==> src/rtl/game_state_pkg.sv <==
// Shared types and default constants for the active-piece move controller.
package game_state_pkg;

  // Controller phases: wait for a spawn, let the lookup settle, accept moves,
  // hard-drop descent, hand off to the board writer, and terminal game over.
  typedef enum logic [2:0] {
    IDLE   = 3'd0,
    SETTLE = 3'd1,
    ACTIVE = 3'd2,
    DROP   = 3'd3,
    LOCK   = 3'd4,
    OVER   = 3'd5
  } ctrl_state_t;

  localparam int BOARD_WIDTH_DEFAULT  = 10;
  localparam int BOARD_HEIGHT_DEFAULT = 20;
  localparam int SPAWN_X_DEFAULT      = 3;
  localparam int LOCK_TICKS_DEFAULT   = 2;

endpackage

==> src/rtl/piece_move_controller.sv <==
// Owns the active piece's position/rotation, applies at most one legal move
// per cycle, runs lock delay and hands the landed piece to the board writer.
module piece_move_controller
  import game_state_pkg::*;
#(
  parameter int BOARD_WIDTH  = BOARD_WIDTH_DEFAULT,
  parameter int BOARD_HEIGHT = BOARD_HEIGHT_DEFAULT,
  parameter int SPAWN_X      = SPAWN_X_DEFAULT,
  parameter int LOCK_TICKS   = LOCK_TICKS_DEFAULT
) (
  input  logic                            clk,
  input  logic                            reset,
  input  logic                            gravity_tick,
  input  logic                            move_left,
  input  logic                            move_right,
  input  logic                            rotate_cw,
  input  logic                            hard_drop,
  input  logic                            spawn_valid,
  output logic                            spawn_ready,
  input  logic                            left_collision,
  input  logic                            right_collision,
  input  logic                            down_collision,
  input  logic                            rotation_collision,
  output logic [$clog2(BOARD_WIDTH)-1:0]  piece_x,
  output logic [$clog2(BOARD_HEIGHT)-1:0] piece_y,
  output logic [1:0]                      rot,
  output logic                            no_piece,
  output logic                            lock_valid,
  input  logic                            lock_ready,
  output logic                            game_over
);

  localparam int XW  = $clog2(BOARD_WIDTH);
  localparam int YW  = $clog2(BOARD_HEIGHT);
  localparam int LCW = $clog2(LOCK_TICKS + 1);

  localparam logic [XW-1:0]  X_MAX   = XW'(BOARD_WIDTH - 1);
  localparam logic [YW-1:0]  Y_MAX   = YW'(BOARD_HEIGHT - 1);
  localparam logic [XW-1:0]  X_SPAWN = XW'(SPAWN_X);
  localparam logic [LCW-1:0] LOCK_AT = LCW'(LOCK_TICKS);

  ctrl_state_t    state;
  logic [LCW-1:0] lock_cnt;
  logic           grav_pend;
  logic           drop_mode;

  logic           can_left;
  logic           can_right;
  logic           can_down;
  logic           grav_req;
  logic [LCW-1:0] lock_cnt_inc;

  // Legality of each move: collision flag low and no wrap at the board edges.
  always_comb begin
    can_left     = !left_collision  && (piece_x != '0);
    can_right    = !right_collision && (piece_x != X_MAX);
    can_down     = !down_collision  && (piece_y <  Y_MAX);
    grav_req     = gravity_tick | grav_pend;
    lock_cnt_inc = lock_cnt + 1'b1;
  end

  // Controller FSM with all outputs and piece registers held in flops.
  // NOTE: every register here uses <= so all updates see the pre-edge values;
  // where two assignments hit the same register, the later one wins.
  always_ff @(posedge clk or posedge reset) begin
    if (reset) begin
      state       <= IDLE;
      piece_x     <= X_SPAWN;
      piece_y     <= '0;
      rot         <= '0;
      no_piece    <= 1'b1;
      spawn_ready <= 1'b0;
      lock_valid  <= 1'b0;
      game_over   <= 1'b0;
      lock_cnt    <= '0;
      grav_pend   <= 1'b0;
      drop_mode   <= 1'b0;
    end else begin
      case (state)
        IDLE: begin
          if (gravity_tick) grav_pend <= 1'b1;
          if (spawn_valid && spawn_ready) begin
            piece_x     <= X_SPAWN;
            piece_y     <= '0;
            rot         <= '0;
            no_piece    <= 1'b0;
            lock_cnt    <= '0;
            grav_pend   <= 1'b0;
            spawn_ready <= 1'b0;
            state       <= SETTLE;
          end else begin
            spawn_ready <= 1'b1;
          end
        end

        SETTLE: begin
          // Collision flags still describe the old registers here.
          if (gravity_tick) grav_pend <= 1'b1;
          state <= drop_mode ? DROP : ACTIVE;
        end

        ACTIVE: begin
          if (rotate_cw) begin
            if (gravity_tick) grav_pend <= 1'b1;
            if (!rotation_collision) begin
              rot   <= rot + 2'd1;
              state <= SETTLE;
            end
          end else if (move_left) begin
            if (gravity_tick) grav_pend <= 1'b1;
            if (can_left) begin
              piece_x <= piece_x - 1'b1;
              state   <= SETTLE;
            end
          end else if (move_right) begin
            if (gravity_tick) grav_pend <= 1'b1;
            if (can_right) begin
              piece_x <= piece_x + 1'b1;
              state   <= SETTLE;
            end
          end else if (hard_drop) begin
            if (gravity_tick) grav_pend <= 1'b1;
            drop_mode <= 1'b1;
            state     <= DROP;
          end else if (grav_req) begin
            grav_pend <= 1'b0;
            if (can_down) begin
              piece_y  <= piece_y + 1'b1;
              lock_cnt <= '0;
              state    <= SETTLE;
            end else if (lock_cnt_inc >= LOCK_AT) begin
              lock_cnt   <= lock_cnt_inc;
              lock_valid <= 1'b1;
              state      <= LOCK;
            end else begin
              lock_cnt <= lock_cnt_inc;
            end
          end
        end

        DROP: begin
          if (gravity_tick) grav_pend <= 1'b1;
          if (can_down) begin
            piece_y <= piece_y + 1'b1;
            state   <= SETTLE;
          end else begin
            drop_mode  <= 1'b0;
            lock_valid <= 1'b1;
            state      <= LOCK;
          end
        end

        LOCK: begin
          // Position and rotation are untouched until the writer accepts.
          if (gravity_tick) grav_pend <= 1'b1;
          if (lock_ready) begin
            lock_valid <= 1'b0;
            no_piece   <= 1'b1;
            if (piece_y == '0) begin
              game_over <= 1'b1;
              state     <= OVER;
            end else begin
              spawn_ready <= 1'b1;
              state       <= IDLE;
            end
          end
        end

        OVER: begin
          no_piece <= 1'b1;
        end

        default: state <= IDLE;
      endcase
    end
  end

endmodule

==> config.mk <==
export PLATFORM = asap7
export DESIGN_NAME = piece_move_controller
export DESIGN_NICKNAME = d
export VERILOG_FILES = /design/src/rtl/game_state_pkg.sv /design/src/rtl/piece_move_controller.sv
export SDC_FILE = /design/constraint.sdc
export NUM_CORES = 1
export LEC_CHECK = 0
export ABC_AREA = 1
export BUFFER_PORTS_ARGS = -buffer_cell BUFx2_ASAP7_75t_R
export CAP_MARGIN = 20
export CORE_MARGIN = 2
export CORE_UTILIZATION = 35
export CORNER = BC
export CTS_BUF_LIST = BUFx8_ASAP7_75t_R BUFx16f_ASAP7_75t_R
export CTS_CLUSTER_DIAMETER = 8
export CTS_CLUSTER_SIZE = 12
export DETAILED_ROUTE_END_ITERATION = 8
export PLACE_DENSITY_LB_ADDON = 0.3
export SETUP_SLACK_MARGIN = 5.0
export SYNTH_ARGS = -nofsm -noshare
export SYNTH_HDL_FRONTEND = slang
export SYNTH_SLANG_ARGS = --single-unit
==> constraint.sdc <==
# times in ps, capacitances in fF
create_clock -name clk -period 220 [get_ports clk]
set_input_delay 11 -clock clk [delete_from_list [all_inputs] [get_ports clk]]
set_output_delay 11 -clock clk [all_outputs]
set_load 1 [all_outputs]
* Yosys cells after proc, flatten, opt, wreduce, memory -nomap -nowiden *
Cells that the tools add are included.

word-level totals
  bits in registers = 22
  input port bits = 13
  output and inout port bits = 15
  word-level logic and storage cells = 150

operators by class
  add/sub/neg operators = 5
  $lt $le $gt $ge = 2
  eq/ne operators = 28
  mux-type cells = 73
  bitwise gates (word level) = 2
  reduce and logical (&&, ||, !) cells = 29

operator list
  operator              count
  $mux W3               14
  $mux W5               7
  $ne A2 B2 Y1 const B  14
  $mux W1               27
  $mux W4               6
  $mux W2               9
  $pmux W3 S6           1
  $pmux W5 S3           1
  $reduce_and A7 Y1     2
  $ne A3 B3 Y1 const B  4
  $reduce_and A6 Y1     2
  $reduce_bool A3 Y1    4
  $reduce_and A10 Y1    1
  $pmux W1 S3           3
  $reduce_and A3 Y1     3
  $ne A4 B4 Y1 const B  2
  $pmux W2 S2           2
  $pmux W4 S2           1
  $reduce_and A8 Y1     1
  $ne A7 B7 Y1 const B  1
  $eq A3 B2 Y1 const B  2
  $eq A3 B3 Y1 const B  2
  $ne A6 B6 Y1 const B  1
  $reduce_bool A2 Y1    3
  other kinds (19)      26

* Depth between registers and ports, before layout *
Gate-level depths: netlist of run 1.

  depth in word-level cells = 10
  gate-level depth with buffers = 10
  depth with buffers taken out = 9

* Least setup slack after synthesis of run 1 *
OpenSTA, ideal clock, no wires.

  kind = reg2reg
  start point = register state[2]
  end point = register piece_y[0]
  data arrival time = 175.4 ps
  data required time = 204.5 ps
  setup slack = 29.0 ps
  cell stages (with the launch flop) = 10
  path buffers = 2
  period minus slack after synthesis = 191.0 ps
  cells stage by stage = DFFASRHQNx1 BUFx4f NAND3x1 NOR2x1 INVx1 AND2x2 AND2x4 BUFx12f NAND2x2 OAI21x1

between the ends
  longest elaborated chain between the ends = 3

RTL lines
  what                                                                        line                          source
  start, declared                                                             piece_move_controller.sv:42   ctrl_state_t state;
  start signal, assigned                                                      piece_move_controller.sv:99   state <= drop_mode ? DROP : ACTIVE;
  $eq A3 B2 Y1 / $logic_not A3 Y1 (equally long branches)                     piece_move_controller.sv:79   case (state)
  $ne A2 B2 Y1 (no source line) / $reduce_bool A3 Y1 (equally long branches)  n/a
  $reduce_and A7 Y1 (no source line)                                          n/a
  end signal, assigned                                                        piece_move_controller.sv:128  piece_y <= piece_y + 1'b1;
  end signal, assigned                                                        piece_move_controller.sv:144  piece_y <= piece_y + 1'b1;
  end, declared                                                               piece_move_controller.sv:25   output logic [$clog2(BOARD_HEIGHT)-1:0] piece_y,

Parallel ways exist; a longest one is shown, timed or not.
A chain may end at the register's enable or synchronous reset.

* Final worst setup path of run 1 *
  start point = register state[1]
  end point = register state[1]

between the ends
  longest elaborated chain between the ends = 3

RTL lines
  what                                                         line
  $eq A3 B2 Y1, or another cell as far along                   piece_move_controller.sv:79
  $ne A7 B7 Y1 (no source line), or another cell as far along  n/a
  $reduce_and A8 Y1 (no source line)                           n/a

Parallel ways exist; a longest one is shown, timed or not.

==> results.ini, run 1 <==
[clocking]
cts_htree_levels=1
tritoncts=done
cts_buffers=3
cts_resized=0
clockRootBuffer=BUFx8
clk_pin_slew_worst_paths_ps=14
clk_path_buf_depth=2
clkLatencyLatePin_ps=36
cts.sinks=22

[die]
num_rows=32
ioPinCount=28
initial_utilization_pct=36.8
die_h_um=13.0
core_area_sq_um=77.0
dieArea_sq_um=169
die_w_um=13.0

[detailed_routing]
drc=0
firstDrtPassIters=3
vias=2042
ant_nets=0
drt_iter0_markers=53
via_per_inst=5.70
wire_per_inst_um=1.55
wl_um=555

[placed_design]
numPortBuffers=27
dp_hpwl_um=451
dp_cells=345
gp_congestion=0.561
dpl_cell_area_sq_um=33.0

[synth]
yosys.cell_count.top_type=INVx1
synth.top_cells.by_area=DFFASRHQNx1 (29%), OAI21x1 (9.1%), NAND2x1 (8.7%)
synth_adder_area_share_pct=0.721
ys_seq_area_share_pct=29.5
synthXorXnorAreaFrac_pct=2.83
yosys.area.top_type=DFFASRHQNx1
synth_compound_area_share_pct=18.9
synthDistinctLibCells=35
synth_top_area_share_pct=29.5
synth_comb_area_leader=simple AND/OR/NAND/NOR gates
yosysWarnings=1
syn-cell-area_sq_um=28.3
synth-seq-cells=22
synthCells=230
synthTopCellsByCount=INVx1 (43), NAND2x1 (28), NOR2x1 (23)
dominantRegCellSynth=DFFASRHQNx1
avgSynthCellArea_sq_um=0.123
synth-async-reset-ratio_pct=100
synth_simple_gate_area_share_pct=37.4

[global_routing]
grt_pass1_vias=1835
overflow=0
grt_max_degree=17
grt_usage_pct=3.99
grt_pass1_wl_um=874

[timing]
tightestPinTransition_ps=110
relSlewSlack_pct=65.5
clock.fmax_mhz=4800
setup_viol=0
post-route-min-period_ps=208
rsz0062_at_grt=no
finClkSkew_ps=2.36
drv_slew=0
holdWs_ps=-1.53
hold_violations=4
final.setup.tns_ps=0
fin_crit_sh_pct=94.6

[outcome]
status=finished with violations
violations=negative hold slack

[finish]
drive_gt1_share_pct=30.6
layout.nets=309
stdcell_area_sq_um=34.4
n_antenna_cell=0
syn_to_final_growth_pct=21.4
fin_cells=358

[worst_setup_path]
critPathKind=register to register
critical_path.cell_chain=BUFx3, NAND2x1, NOR3x1, NOR2x1, NAND2x1, NOR2x1, NAND2x1, NOR2x1, OAI21x1
path_buf_inv=1
critPathMaxStageDelay_ps=61
startpoint_type=register
worstPathRequired_ps=242
reg2reg_slack_ps=12
cp_slowest_cell=DFFASRHQNx1
cp-end-kind=register
critPathMaxFanout=6
arrival_ps=230
critical_path.top_delay_family=simple AND/OR/NAND/NOR gates

[pwr]
power_frac_clock_pct=9.8
leakagePower_nw=18.6
internal-power_uw=623
p_switching_uw=583
powerDensity_nw_per_um2=35100
p_seq_share_pct=22.9
switching_share_pct=48.4
p_total_mw=1.21
vdd_ir_drop_max_v=0.00757
pwr-share-comb_pct=67.3

[flow_run]
drv_cap=0

[min_path]
min_path_type=input port to asynchronous set/reset pin

[cell families (layout without fill, tap and decap cells)]
group | after synthesis | count (layout)
AND/OR/NAND/NOR | 99 | 99
other | 1 | 22
adder cells (fa/ha/maj) | 1 | 1
XOR/XNOR | 5 | 5
buffers and inverters | 53 | 96
AO/OA/AOI/OAI | 49 | 49
flip-flops | 22 | 22
[through the flow]
stage               util (%)  setup slack (ps)
global placement        42.9              11.6
CTS                     43.7              8.47
detailed placement      42.9              9.63
global route            44.6              6.74
floorplan                  -              29.0
finish                  44.6              11.9
[metal layers]
layer | up-vias | global-route usage (%) | share of wire [%] | wire length (um)
M4 | 13 | 1.71 | 10 | 56
M1 | 826 | - | - | -
M7 | - | 0 | 0 | 0
M6 | 0 | 0 | 0 | 0
M3 | 81 | 7.56 | 47 | 261
M5 | 0 | 0.878 | 2.5 | 14
M2 | 1122 | 9.30 | 40 | 223
[registers in the layout, indices dropped and copies added (netlist names)]
register,flops
drop_mode,1
game_over,1
grav_pend,1
lock_cnt,2
lock_valid,1
no_piece,1
piece_x,4
piece_y,5
rot,2
spawn_ready,1
state,3
[timing repair]
action / in CTS / in global routing
endpoints found under the hold margin: 1 / 0
endpoints found under the setup margin: 0 / 5
hold buffers: 1 / 0
setup buffers: 0 / 8
[final cells by class]
| type | count | area (sq um) |
|---|---|---|
| fill | 442 | 42.6 |
| timing repair buffer | 44 | 3.44 |
| inverter | 48 | 2.22 |
| multi-input combinational | 154 | 16.9 |
| clock inverter | 1 | 0.0729 |
| sequential | 22 | 8.34 |
| clock buffer | 3 | 0.525 |
| tap | 64 | 1.87 |
| tie | 22 | 0.962 |
[placed cells by master (no fill, tap or decap), types with 6 or more instances in the layout]
| master | n |
|---|---|
| NAND2x1 | 28 |
| OAI21x1 | 22 |
| TIEHIx1 | 22 |
| AND2x2 | 6 |
| BUFx3 | 16 |
| DFFASRHQNx1 | 22 |
| AND3x1 | 8 |
| INVx1 | 43 |
| NAND2x2 | 7 |
| BUFx2 | 28 |
| OA21x2 | 8 |
| NOR2x1 | 23 |
| NOR3x1 | 7 |
| AO21x1 | 9 |
[worst register-to-register path, stage delays in order, from the launching register on]
cell         delay (ps)
DFFASRHQNx1          61
BUFx3                22
NAND2x1              12
NOR3x1               26
NOR2x1               17
NAND2x1              13
NOR2x1                9
NAND2x1              15
NOR2x1               11
OAI21x1               9
[worst paths after layout]
check | start | endpoint | cells past startpoint
min in group clk | lock_ready | game_over | 3
max reg2reg | state[1] | state[1] | 9
max in group asynchronous | reset | state[0] | 3
max | state[1] | state[1] | 9
min | reset | lock_cnt[0] | 2
min reg2reg | spawn_ready | spawn_ready | 1
[power groups by stage]
stage,sequential [mW],combinational [mW],clock [mW]
finish,0.276,0.812,0.119
global route,0.280,0.849,0.125
CTS,0.284,0.770,0.121
detailed placement,0.287,0.767,0
global placement,0.286,0.766,0
floorplan,0.268,0.704,0
No activity file was read; power rests on OpenSTA's default activity.
==> inputs of run 2 (changes only) <==
--- a/config.mk
+++ b/config.mk
@@ -8,6 +8,7 @@
 export ABC_AREA = 1
 export BUFFER_PORTS_ARGS = -buffer_cell BUFx2_ASAP7_75t_R
 export CAP_MARGIN = 20
+export CORE_ASPECT_RATIO = 1.2
 export CORE_MARGIN = 2
 export CORE_UTILIZATION = 35
 export CORNER = BC
==> results.ini, run 2 (synthesized netlist as in run 1, its figures left out) <==
[outcome]
status=finished clean  ; was finished with violations

[placed_design]
dpl_cell_area_sq_um=33.2  ; was 33.0 sq um
dp_cells=351  ; was 345
gp_congestion=0.561  ; about the same
numPortBuffers=27  ; unchanged
dp_hpwl_um=472  ; was 451 um

[finish]
largest_reg_flops=5  ; unchanged
ff_latch_area_sq_um=8.34  ; unchanged
fill_cells=471  ; was 442
layout.nets=302  ; was 309
syn_to_final_growth_pct=20.2  ; was 21.4%
fin_cells=357  ; was 358
multi_input_area_sq_um=16.9  ; unchanged
top_register=piece_y  ; unchanged
layout_common_cells=INVx1 (43), BUFx2 (29), NAND2x1 (28)  ; was INVx1 (43), NAND2x1 (28), BUFx2 (28)
stdcell_area_sq_um=34.0  ; was 34.4 sq um
n_antenna_cell=0  ; unchanged
final_common_cell=INVx1  ; unchanged
final_util_pct=44.1  ; was 44.6%
drive_gt1_share_pct=28.9  ; was 30.6%
top_regs=piece_y x5, piece_x x4, state x3  ; unchanged

[detailed_routing]
drc=0  ; unchanged
via_per_inst=5.70  ; about the same
vias=2034  ; was 2042
ant_nets=0  ; unchanged
wl_um=563  ; was 555 um
firstDrtPassIters=2  ; was 3
drt_iter0_markers=24  ; was 53
wire_per_inst_um=1.58  ; was 1.55 um

[timing]
drv_slew=0  ; unchanged
setup_viol=0  ; unchanged
relSlewSlack_pct=68.1  ; was 65.5%
hold_violations=0  ; was 4
rsz0062_at_grt=no  ; unchanged
clock.fmax_mhz=4860  ; was 4800 MHz
post-route-min-period_ps=206  ; was 208 ps
fin_crit_sh_pct=93.5  ; was 94.6%
final.setup.tns_ps=0  ; unchanged
tightestPinTransition_ps=102  ; was 110 ps
finClkSkew_ps=1.79  ; was 2.36 ps

[clocking]
clockRootBuffer=BUFx8  ; unchanged
tritoncts=done  ; unchanged
clk_pin_slew_worst_paths_ps=13  ; was 14 ps
cts_resized=0  ; unchanged
cts_htree_levels=1  ; unchanged
postCtsSetupRepairBufs=0  ; unchanged
cts_buffers=3  ; unchanged
clk_path_buf_depth=2  ; unchanged
clkLatencyLatePin_ps=35  ; was 36 ps
cts.sinks=22  ; unchanged

[min_path]
min_path_type=input port to register  ; was input port to asynchronous set/reset pin

[worst_setup_path]
critPathMaxFanout=6  ; unchanged
worstPathRequired_ps=242  ; about the same
startpoint_type=register  ; unchanged
critPathKind=register to register  ; unchanged
cp-end-kind=register  ; unchanged
arrival_ps=228  ; was 230 ps

[global_routing]
grt_max_degree=16  ; was 17
grt_pass1_wl_um=923  ; was 874 um
grt_pass1_vias=1988  ; was 1835
grt_usage_pct=4.08  ; was 3.99%
overflow=0  ; unchanged

[die]
ioPinCount=28  ; unchanged
die_w_um=12.2  ; was 13.0 um
dieArea_sq_um=169  ; about the same
core_area_sq_um=77.1  ; was 77.0 sq um
die_h_um=13.9  ; was 13.0 um
initial_utilization_pct=36.7  ; was 36.8%
num_rows=35  ; was 32

[pwr]
powerDensity_nw_per_um2=34900  ; was 35100 nW/um^2
vdd_ir_drop_max_v=0.00545  ; was 0.00757 V
leakagePower_nw=17.9  ; was 18.6 nW

[flow_run]
drv_cap=0  ; unchanged

-- run 2: cell types whose count changed in the layout (fill, tap and decap cells not counted), sizes merged --
cell and delta:
BUF -6, INV -1
-- run 2: final cells by class --
cell class / instances / share of cell area (%)
Multi-Input combinational cell: 154 / 49.8
Tie cell: 22 / 2.83
Tap cell: 70 / 6.00
Inverter: 48 / 6.52
Timing Repair Buffer: 37 / 8.27
Sequential cell: 22 / 24.5
Clock buffer: 4 / 2.06
-- run 2: report_power, final --
group	total, mW	switching, mW	leakage, nW	internal (mW)
combinational	0.771	0.456	14.9	0.314
sequential	0.282	0.0666	2.42	0.215
clock	0.135	0.0526	0.609	0.0823
-- run 2: stage by stage --
step | setup slack, ps | power (mW) | hold WS, ps
2_1_floorplan | 29.0 | 0.972 | 13.3
3_3_place_gp | 16.0 | 1.06 | 28.0
3_5_place_dp | 15.1 | 1.06 | 27.4
4_1_cts | 13.9 | 1.20 | 2.11
5_1_grt | 5.78 | 1.24 | 2.71
6_report | 14.2 | 1.19 | 2.49
-- run 2: per-layer routing --
| layer | track usage [%] | vias to the layer above | routed length (um) |
|---|---|---|---|
| M4 | 1.31 | 20 | 36 |
| M2 | 8.27 | 1130 | 209 |
| M6 | 0 | 0 | 0 |
| M7 | 0 | - | 0 |
| M1 | - | 812 | - |
| M5 | 1.26 | 0 | 19 |
| M3 | 8.86 | 72 | 298 |
-- run 2: worst max-delay path, stage by stage (launching register included) --
cell and delay (ps):
DFFASRHQNx1 51, BUFx3 23, NAND2x1 14, NOR3x1 27, NOR2x1 16, NAND2x1 13
NOR2x1 9, NAND2x1 15, NOR2x1 11, OAI21x1 10
-- run 2: final timing paths --
path                        startpoint  slack [ps]  cells after the start          end
min in group asynchronous        reset           9                      3  lock_cnt[0]
max in group asynchronous        reset         155                      4  spawn_ready
min                         lock_ready           2                      3    game_over
max                           state[0]          14                      9     state[1]
min reg2reg                spawn_ready          44                      1  spawn_ready
max reg2reg                   state[0]          14                      9     state[1]
-- run 2: what timing repair did --
| action | in CTS | in global routing |
|---|---|---|
| setup endpoints to repair | 0 | 0 |
| hold buffers | 2 | 0 |
| hold endpoints to repair | 9 | 0 |
==> inputs of run 3 (changes only) <==
==> constraint.sdc (replaced) <==
# times in ps, capacitances in fF
create_clock -name clk -period 233 [get_ports clk]
set_input_delay 11.65 -clock clk [delete_from_list [all_inputs] [get_ports clk]]
set_output_delay 11.65 -clock clk [all_outputs]
set_load 1 [all_outputs]
==> results.ini, run 3 (synthesized netlist as in run 1, its figures left out) <==
[clocking]
clk_pin_slew_worst_paths_ps=13  ; about the same
tritoncts=done  ; unchanged
cts.sinks=22  ; unchanged
clkLatencyLatePin_ps=35  ; about the same
cts_htree_levels=1  ; unchanged
cts_buffers=3  ; unchanged
clockRootBuffer=BUFx8  ; unchanged
clk_path_buf_depth=2  ; unchanged
postCtsSetupRepairBufs=0  ; unchanged

[worst_setup_path]
reg2reg_from=state[0]  ; unchanged
worstPathRequired_ps=255  ; was 242 ps
startpoint_type=register  ; unchanged
r2r_end=state[0]  ; was state[1]
endpoint=state[0]  ; was state[1]
critPathKind=register to register  ; unchanged
critPathMaxFanout=9  ; was 6
crit_start=state[0]  ; unchanged
arrival_ps=232  ; was 228 ps
cp-end-kind=register  ; unchanged
r2r_cells=8  ; was 9
reg2reg_slack_ps=22  ; was 14 ps

[timing]
tightestPinTransition_ps=112  ; was 102 ps
clock.fmax_mhz=4750  ; was 4860 MHz
relSlewSlack_pct=65.0  ; was 68.1%
holdWs_ps=-0.563  ; was 2.49 ps
post-route-min-period_ps=211  ; was 206 ps
fin_crit_sh_pct=90.4  ; was 93.5%
rsz0062_at_grt=no  ; unchanged
hold_violations=1  ; was 0
finClkSkew_ps=1.45  ; was 1.79 ps
final.setup.tns_ps=0  ; unchanged
drv_slew=0  ; unchanged
setup_viol=0  ; unchanged

[die]
ioPinCount=28  ; unchanged
dieArea_sq_um=169  ; unchanged
initial_utilization_pct=36.7  ; unchanged
num_rows=35  ; unchanged
die_w_um=12.2  ; unchanged
die_h_um=13.9  ; unchanged
core_area_sq_um=77.1  ; unchanged

[detailed_routing]
wire_per_inst_um=1.54  ; was 1.58 um
firstDrtPassIters=3  ; was 2
drt_iter0_markers=11  ; was 24
vias=1991  ; was 2034
drc=0  ; unchanged
ant_nets=0  ; unchanged
via_per_inst=5.59  ; was 5.70
wl_um=547  ; was 563 um

[pwr]
p_seq_share_pct=24.1  ; was 23.7%
p_switching_uw=538  ; was 576 uW
vdd_ir_drop_max_v=0.00646  ; was 0.00545 V
pwr-share-comb_pct=64.6  ; was 64.9%
internal-power_uw=577  ; was 612 uW
power_frac_clock_pct=11.3  ; was 11.4%
switching_share_pct=48.2  ; was 48.5%
powerDensity_nw_per_um2=32900  ; was 34900 nW/um^2
leakagePower_nw=17.9  ; about the same

[finish]
drive_gt1_share_pct=28.7  ; was 28.9%
largest_reg_flops=5  ; unchanged
fill_cells=427  ; was 471
final_common_cell=INVx1  ; unchanged
layout_common_cells=INVx1 (43), NAND2x1 (28), BUFx2 (28)  ; was INVx1 (43), BUFx2 (29), NAND2x1 (28)
n_antenna_cell=0  ; unchanged
syn_to_final_growth_pct=19.9  ; was 20.2%
top_register=piece_y  ; unchanged
top_regs=piece_y x5, piece_x x4, state x3  ; unchanged
layout.nets=301  ; was 302

[placed_design]
gp_congestion=0.540  ; was 0.561
numPortBuffers=27  ; unchanged
dp_hpwl_um=461  ; was 472 um

[global_routing]
grt_usage_pct=4.00  ; was 4.08%
overflow=0  ; unchanged
grt_pass1_wl_um=901  ; was 923 um
grt_pass1_vias=1930  ; was 1988
grt_max_degree=17  ; was 16

[flow_run]
drv_cap=0  ; unchanged

[min_path]
min_path_type=input port to asynchronous set/reset pin  ; was input port to register

[outcome]
status=finished with violations  ; was finished clean
violations=negative hold slack

==> run 3: changes by cell type in the layout (fill, tap and decap cells not counted) <==
cell / delta
BUFx2: -1
==> run 3: worst min-delay path by stage <==
stage                     cells past startpoint  startpoint         end
after global routing                          2       reset  lock_valid
after detailed placement                      2  lock_ready   game_over
after CTS                                     2       reset  lock_valid
after global placement                        2  lock_ready   game_over
final                                         2       reset  lock_valid
after floorplan                               1  lock_ready   game_over
==> run 3: area by class of cell <==
cell class	instances	area (sq um)	share of cell area, %
repair buffers	36	2.74	8.08
multi-input cells	154	16.9	49.9
clock buffers	4	0.700	2.06
tie cells	22	0.962	2.84
inverters	48	2.22	6.53
well taps	70	2.04	6.01
flip-flops and latches	22	8.34	24.6
==> run 3: layer usage <==
layer  GRT usage [%]  wire length [um]
M4              1.54                38
M3              8.67               280
M2              8.06               211
M5              1.07                17
M7                 0                 0
M6                 0                 0
==> run 3: stage by stage <==
| step | instances | cell area (sq um) | total power, mW | util, % | setup WS, ps |
|---|---|---|---|---|---|
| 2_1_floorplan | 251 | 29.2 | 0.918 | - | 42.0 |
| 3_5_place_dp | 351 | 33.2 | 0.996 | 43.0 | 24.5 |
| 3_3_place_gp | 351 | 33.2 | 0.993 | 43.0 | 26.7 |
| 6_report | 356 | 33.9 | 1.12 | 44.0 | 22.4 |
| 4_1_cts | 356 | 33.9 | 1.12 | 44.0 | 23.7 |
| 5_1_grt | 356 | 33.9 | 1.16 | 44.0 | 17.7 |
==> run 3: power by group through the flow <==
| stage | sequential, mW | combinational, mW | clock, mW |
|---|---|---|---|
| floorplan | 0.253 | 0.665 | 0 |
| global placement | 0.272 | 0.722 | 0 |
| CTS | 0.269 | 0.726 | 0.128 |
| detailed placement | 0.272 | 0.724 | 0 |
| finish | 0.268 | 0.721 | 0.126 |
| global route | 0.273 | 0.758 | 0.133 |
==> run 3: what timing repair did <==
item / CTS / global route
hold buffers: 1 / 0
gates resized for setup: 0 / 0
endpoints found under the hold margin: 1 / 0
==> run 3: worst max-delay path: stages, from the launching register on <==
cell         delay [ps]
DFFASRHQNx1          66
NAND3x2              42
BUFx3                27
NOR3x1               11
NOR2x1               11
NAND2x1               8
NOR2x1               13
NAND2x1               9
OAI21x1               9
